`src/rtl/rb_pkg.sv`:
```
// Shared definitions for the register bank: default widths, the
// hardwired-zero register index and the clear-engine state type.
package rb_pkg;

  localparam int DEF_DATA_W = 32;
  localparam int DEF_ADDR_W = 5;

  // Index of the register that always reads as zero.
  localparam int R0 = 0;

  typedef enum logic {
    CLEAR = 1'b0,
    READY = 1'b1
  } rb_state_e;

endpackage

```
`src/rtl/reg_bank_init.sv`:
```
// Clear engine for the register bank. After reset it walks the register
// indices 1..NREGS-1 one per clock, requesting a zero write for each, and
// holds busy high until the last register has been cleared.
module reg_bank_init
  import rb_pkg::*;
#(
  parameter int ADDR_W = DEF_ADDR_W
) (
  input  logic              clock,
  input  logic              reset,
  output logic              busy,
  output logic              clr_we,
  output logic [ADDR_W-1:0] clr_addr
);

  localparam logic [ADDR_W-1:0] LAST_IDX  = {ADDR_W{1'b1}};
  localparam logic [ADDR_W-1:0] FIRST_IDX = {{(ADDR_W-1){1'b0}}, 1'b1};
  localparam logic [ADDR_W-1:0] IDX_STEP  = {{(ADDR_W-1){1'b0}}, 1'b1};

  rb_state_e         state_q, state_d;
  logic [ADDR_W-1:0] cnt_q, cnt_d;

  // State and counter registers; reset restarts the clear walk at index 1.
  always_ff @(posedge clock) begin
    if (reset) begin
      state_q <= CLEAR;
      cnt_q   <= FIRST_IDX;
    end else begin
      state_q <= state_d;
      cnt_q   <= cnt_d;
    end
  end

  // Next-state logic and clear-write request; the counter holds once the
  // last index is reached so it can never wrap.
  always_comb begin
    state_d  = state_q;
    cnt_d    = cnt_q;
    busy     = 1'b0;
    clr_we   = 1'b0;
    clr_addr = cnt_q;
    case (state_q)
      CLEAR: begin
        busy   = 1'b1;
        clr_we = 1'b1;
        if (cnt_q == LAST_IDX) begin
          state_d = READY;
          cnt_d   = cnt_q;
        end else begin
          state_d = CLEAR;
          cnt_d   = cnt_q + IDX_STEP;
        end
      end
      READY: begin
        state_d = READY;
        cnt_d   = cnt_q;
      end
      default: begin
        state_d = CLEAR;
        cnt_d   = FIRST_IDX;
      end
    endcase
  end

endmodule

```
`src/rtl/reg_bank.sv`:
```
// Register bank on the receive side of the write-back path.
// Two combinational read ports, one synchronous write port, register 0
// hardwired to zero, and a post-reset clear engine that zeroes every
// register while busy is high. Writes arriving while busy are dropped and
// flagged on the sticky wr_dropped output.
// Optional build macro REG_BANK_BYPASS_EN: when defined, a read that hits
// the register being written in the same cycle returns in_WB directly.
module reg_bank
  import rb_pkg::*;
#(
  parameter int DATA_W = DEF_DATA_W,
  parameter int ADDR_W = DEF_ADDR_W
) (
  input  logic              clock,
  input  logic              reset,
  input  logic              WE_RB,
  input  logic [ADDR_W-1:0] addr_W,
  input  logic [DATA_W-1:0] in_WB,
  input  logic [ADDR_W-1:0] addr_A,
  input  logic [ADDR_W-1:0] addr_B,
  output logic [DATA_W-1:0] out_A,
  output logic [DATA_W-1:0] out_B,
  output logic              busy,
  output logic              wr_dropped
);

  localparam int                NREGS   = 1 << ADDR_W;
  localparam logic [ADDR_W-1:0] R0_ADDR = ADDR_W'(R0);
  localparam logic [DATA_W-1:0] ZERO_W  = {DATA_W{1'b0}};

  logic                busy_s;
  logic                clr_we_s;
  logic [ADDR_W-1:0]   clr_addr_s;
  logic                wr_en_s;
  logic [ADDR_W-1:0]   wr_addr_s;
  logic [DATA_W-1:0]   wr_data_s;
  logic                drop_s;
  logic                wr_dropped_q;
  logic [DATA_W-1:0]   regs_q [NREGS];

  reg_bank_init #(
    .ADDR_W (ADDR_W)
  ) u_init (
    .clock    (clock),
    .reset    (reset),
    .busy     (busy_s),
    .clr_we   (clr_we_s),
    .clr_addr (clr_addr_s)
  );

  // Write-port mux: the clear engine owns the port while busy; otherwise
  // the control unit writes, with register 0 writes discarded.
  always_comb begin
    wr_en_s   = 1'b0;
    wr_addr_s = clr_addr_s;
    wr_data_s = ZERO_W;
    if (reset) begin
      wr_en_s = 1'b0;
    end else if (busy_s) begin
      wr_en_s   = clr_we_s;
      wr_addr_s = clr_addr_s;
      wr_data_s = ZERO_W;
    end else begin
      wr_en_s   = WE_RB && (addr_W != R0_ADDR);
      wr_addr_s = addr_W;
      wr_data_s = in_WB;
    end
  end

  // Storage for registers 1..NREGS-1; entry 0 is never written and never
  // observed because reads of index 0 are forced to zero.
  always_ff @(posedge clock) begin
    for (int i = 1; i < NREGS; i++) begin
      if (wr_en_s && (wr_addr_s == ADDR_W'(i))) begin
        regs_q[i] <= wr_data_s;
      end else begin
        regs_q[i] <= regs_q[i];
      end
    end
  end

  // A real write (non-zero index) lost to the clear sequence.
  always_comb begin
    drop_s = busy_s && WE_RB && (addr_W != R0_ADDR);
  end

  // Sticky dropped-write flag, cleared only by reset.
  always_ff @(posedge clock) begin
    if (reset) begin
      wr_dropped_q <= 1'b0;
    end else if (drop_s) begin
      wr_dropped_q <= 1'b1;
    end else begin
      wr_dropped_q <= wr_dropped_q;
    end
  end

  // Read ports: zero while clearing or for index 0, optional write-through,
  // otherwise the stored word.
  always_comb begin
    out_A = ZERO_W;
    out_B = ZERO_W;
    if (busy_s || (addr_A == R0_ADDR)) begin
      out_A = ZERO_W;
`ifdef REG_BANK_BYPASS_EN
    end else if (WE_RB && (addr_W != R0_ADDR) && (addr_A == addr_W)) begin
      out_A = in_WB;
`endif
    end else begin
      out_A = regs_q[addr_A];
    end
    if (busy_s || (addr_B == R0_ADDR)) begin
      out_B = ZERO_W;
`ifdef REG_BANK_BYPASS_EN
    end else if (WE_RB && (addr_W != R0_ADDR) && (addr_B == addr_W)) begin
      out_B = in_WB;
`endif
    end else begin
      out_B = regs_q[addr_B];
    end
  end

  assign busy       = busy_s;
  assign wr_dropped = wr_dropped_q;

endmodule

```
`config.mk`:
```
export PLATFORM = asap7
export DESIGN_NAME = reg_bank
export DESIGN_NICKNAME = d
export VERILOG_FILES = /design/src/rtl/rb_pkg.sv /design/src/rtl/reg_bank_init.sv /design/src/rtl/reg_bank.sv
export SDC_FILE = /design/constraint.sdc
export NUM_CORES = 2
export LEC_CHECK = 0
export ABC_CLOCK_PERIOD_IN_PS = 580
export BUFFER_PORTS_ARGS = -buffer_cell BUFx2_ASAP7_75t_R
export CORE_MARGIN = 1
export CORE_UTILIZATION = 45
export CORNER = BC
export DETAILED_ROUTE_END_ITERATION = 8
export PLACE_DENSITY = 0.74
export SETUP_SLACK_MARGIN = 10.0
export SYNTH_ARGS = -nofsm -noshare
export SYNTH_HDL_FRONTEND = slang
export SYNTH_SLANG_ARGS = --single-unit
```
`constraint.sdc`:
```
# times in ps, capacitances in fF
create_clock -name clock -period 580 [get_ports clock]
set_clock_uncertainty 20 [all_clocks]
set_input_delay 87 -clock clock [delete_from_list [all_inputs] [get_ports clock]]
set_output_delay 87 -clock clock [all_outputs]
set_load 1 [all_outputs]
```
==> flow_summary.rst <==
.. list-table::
   :header-rows: 1

   * - Metric
     - Value
   * - Library cell with the largest summed area after synthesis
     - DFFHQNx1_ASAP7_75t_R
   * - Via count of the first global-routing pass
     - 55,300
   * - Buffers on Ports
     - between 100 and 150
   * - Cell internal power dissipation
     - 5.49 mW
   * - H-tree Lvls
     - 2
   * - CTS sink count
     - about 1,000
   * - Unrepaired setup endpoints after global routing
     - no
   * - Maximum ir drop on the vdd rail
     - around 7.6 mV
   * - Hold path start
     - WE_RB
   * - Clock edge transition at the registers on the reported setup and hold paths
     - 13 ps
   * - Routed Wire Length
     - about 25,000 um
   * - Combinational Power Share
     - between 20% and 30%
   * - M2 Wirelength
     - between 7000 and 8000 um
   * - Commonest cells post-synth
     - 1,017 x NAND2x1_ASAP7_75t_R, 1,014 x AO21x1_ASAP7_75t_R, 999 x DFFHQNx1_ASAP7_75t_R
   * - Outcome
     - finished, violations left
   * - Post-Syn Instances
     - 6,842
   * - Count of antenna-violating nets left after detailed routing
     - 0
   * - Final std cells w/o fill
     - a little under 7,000
   * - Max Cap Viol
     - 0
   * - Final count of pins violating max slew
     - 0
   * - Synth Register Bits
     - 999
   * - R2r setup slk
     - 129 ps
   * - Seq/Total Area, Yosys
     - 35.0%
   * - Clock latency on the worst-skew pair
     - 76 ps
   * - Final-stage net count
     - 6,540
   * - Fraction of layout cells with a size suffix above 1
     - 31.5%
   * - M3 routed WL
     - 12,500 um
   * - Placed insts
     - 6,834
   * - Total global routing track utilization
     - 14.4%
   * - Syn. warnings
     - 2
   * - Wire length of the first global-routing pass
     - about 36,000 um
   * - DP Wirelength
     - 15,200 um
   * - Cts repair resizes
     - 0
   * - Max Fclk
     - between 1500 and 2000 MHz
   * - Power per cell area
     - 8890 nW/um^2
   * - Final hold viol count
     - 0
   * - Startpoint of the most critical register-to-register path
     - u_init.state_q
   * - Final setup violating endpoints
     - 3
   * - Fillers
     - 8,686
   * - DR WL M4
     - 4060 um
   * - First-pass iteration count of the detailed router
     - 6
   * - Vias after detailed routing
     - 66,200
   * - Type of destination of the critical path
     - primary output
   * - Worst R2R Path Depth
     - 7
   * - Share of the clock period used by the worst path after layout
     - 102%
   * - Post-synth top flop
     - DFFHQNx1_ASAP7_75t_R
   * - Sort of element at the start of the critical path
     - input pin
   * - Synth Area per Inst
     - ~0.12 um^2
   * - Crit path DAT
     - 482 ps
   * - Top-area cell type share of the netlist area
     - 35.0%
   * - Synthesized Nets
     - 6,892
   * - GR Overflow Total
     - 0
   * - Drt via density
     - 9.55
   * - Total clock buffers created by CTS
     - 51
   * - Number of stages on the worst hold path
     - 3
   * - Final GP Congestion
     - about 0.6
   * - Area growth from synthesis to layout
     - 1.67%
   * - Relative slew slack
     - 3.70%
   * - Power dissipated by switching net loads
     - 2.04 mW
   * - Slew at the pin with the worst max-slew slack
     - 308 ps
   * - Total number of placement rows
     - 159
   * - End point of the worst hold path
     - wr_dropped
   * - Die span in x
     - 45.0 um
   * - Async set or reset register ratio after synthesis
     - 0%
   * - DRT iter0 DRCs
     - approximately 1,900
   * - Clock tree from TritonCTS
     - built
   * - Pin count of the biggest net entering global routing
     - between 90 and 100
   * - Master cell of the clock root buffer
     - BUFx16f_ASAP7_75t_R
   * - Initial cell density of the core
     - 45.1%
   * - Worst hold-check path type
     - in2reg
   * - Worst setup path category
     - in2out
   * - Worst setup slack after layout
     - -9.25 ps
   * - Dpl ws
     - 65.6 ps
   * - Final design utilization
     - roughly 46%
   * - Core area
     - about 1800 um^2
   * - Net switching fraction of the power
     - between 20% and 30%
   * - Die outline area
     - 2030 um^2
   * - Die outline height
     - 45.0 um
   * - Violations in the final reports
     - setup timing
   * - P_leak
     - 586 nW
   * - Diodes inserted
     - 0
   * - Residual DRC
     - 0
   * - Deepest clock path buffer count
     - 3
   * - Netlist Area Pre-Place
     - 833 um^2
   * - Final period demand of the worst path
     - 589 ps
   * - Clock power frac
     - between 30% and 40%
   * - Required time at the worst-slack endpoint
     - ~470 ps
   * - Leading post-synthesis cells by cell area
     - DFFHQNx1_ASAP7_75t_R 35%, NAND2x1_ASAP7_75t_R 11%, AO21x1_ASAP7_75t_R 11%
   * - Routed WL per cell
     - 3.67 um
   * - Most common cell in the synthesized netlist
     - NAND2x1_ASAP7_75t_R
   * - IO Count
     - 116
   * - Max Fanout on Critical Path
     - around 70
   * - Number of distinct library cell variants in the gate-level netlist after synthesis
     - 29
   * - Critical R2R Capture
     - regs_q[14][5]
   * - Relative contribution of sequential cells to total power
     - between 40% and 50%
cells by family (layout without fill, tap and decap cells):
group / Yosys count / in the layout / share of synthesized area (%)
compound gates: 2522 / 2522 / 32.5
simple gates: 2261 / 2261 / 24.0
flops: 999 / 999 / 35.0
xor+xnor: 2 / 2 / 0.0385
buf+inv: 1058 / 746 / 8.51
cell usage in the layout (no fill, tap or decap), drive strengths merged:
| cell type | n |
|---|---|
| AND2 | 521 |
| CKINVDC | 1 |
| AO21 | 1014 |
| OA211 | 500 |
| OR3 | 178 |
| OR4 | 3 |
| BUF | 381 |
| OR5 | 23 |
| AO32 | 61 |
| AND3 | 199 |
| AOI21 | 3 |
| AOI221 | 105 |
| XNOR2 | 2 |
| AOI22 | 123 |
| AO222 | 3 |
| DFFHQN | 999 |
| OR2 | 4 |
| INV | 364 |
| OAI21 | 64 |
| AOI211 | 3 |
| OA21 | 592 |
| AO221 | 54 |
| NAND2 | 1039 |
| NOR2 | 294 |
worst max-delay path by stage:
| stage | endpoint | from | depth (start not counted) | slack (ps) |
|---|---|---|---|---|
| final | out_A[27] | addr_A[0] | 8 | -9 |
| after CTS | out_A[28] | addr_A[0] | 9 | 65 |
| after global placement | out_A[28] | addr_A[0] | 9 | 86 |
| after detailed placement | out_A[28] | addr_A[0] | 9 | 66 |
| after floorplan | out_A[10] | addr_A[0] | 8 | 212 |
| after global routing | out_A[27] | addr_A[0] | 8 | 10 |
critical path, stage by stage:
cell and delay (ps):
BUFx8_ASAP7_75t_R 23, INVx3_ASAP7_75t_R 115, BUFx6f_ASAP7_75t_R 35, AO21x1_ASAP7_75t_R 24
AOI221x1_ASAP7_75t_R 14, AO221x1_ASAP7_75t_R 30, OA211x2_ASAP7_75t_R 30, BUFx2_ASAP7_75t_R 16
metal layers:
layer / global-route usage, % / vias up / share of wire, %
M4: 4.02 / 693 / 16
M2: 32.2 / 36500 / 31
M6: 0.0668 / 0 / 0.071
M7: 0 / - / 0
M5: 3.41 / 14 / 3.8
M1: - / 22900 / -
M3: 30.4 / 6148 / 49
cell type report:
type | count | area (um^2) | share of cell area [%]
Tap cell | 398 | 11.6 | 1.37
Sequential cell | 999 | 291 | 34.4
Clock inverter | 17 | 1.66 | 0.196
Timing Repair Buffer | 305 | 29.1 | 3.44
Clock buffer | 76 | 26.6 | 3.13
Inverter | 348 | 15.3 | 1.81
Multi-Input combinational cell | 4785 | 471 | 55.7
flip-flops by register name, indices dropped and copies added (netlist names):
name	cells
u_init.clr_addr	5
wr_dropped	1
u_init.state_q	1
regs_q	992
per-stage QoR:
step / instance area (um^2) / hold WS (ps) / power [mW] / setup TNS [ps]
6_report: 847 / 17.9 / 7.53 / -15.2
4_1_cts: 847 / 2.42 / 7.49 / 0
2_1_floorplan: 833 / 20.2 / 5.04 / 0
3_5_place_dp: 819 / 22.7 / 5.22 / 0
5_1_grt: 847 / 12.1 / 7.65 / 0
3_3_place_gp: 819 / 21.5 / 5.21 / 0
timing repair:
item	4_1_cts	5_1_grt
hold buffers	1	0
setup buffers	0	0
hold endpoints to repair	1	0
setup endpoints to repair	0	4
power by group through the flow:
stage | combinational, mW | clock (mW) | sequential [mW]
final | 1.65 | 2.36 | 3.52
after global routing | 1.69 | 2.42 | 3.54
after CTS | 1.62 | 2.34 | 3.52
after detailed placement | 1.61 | 0 | 3.61
after global placement | 1.60 | 0 | 3.61
after floorplan | 1.47 | 0 | 3.57
(Power assumes the default switching activity.)
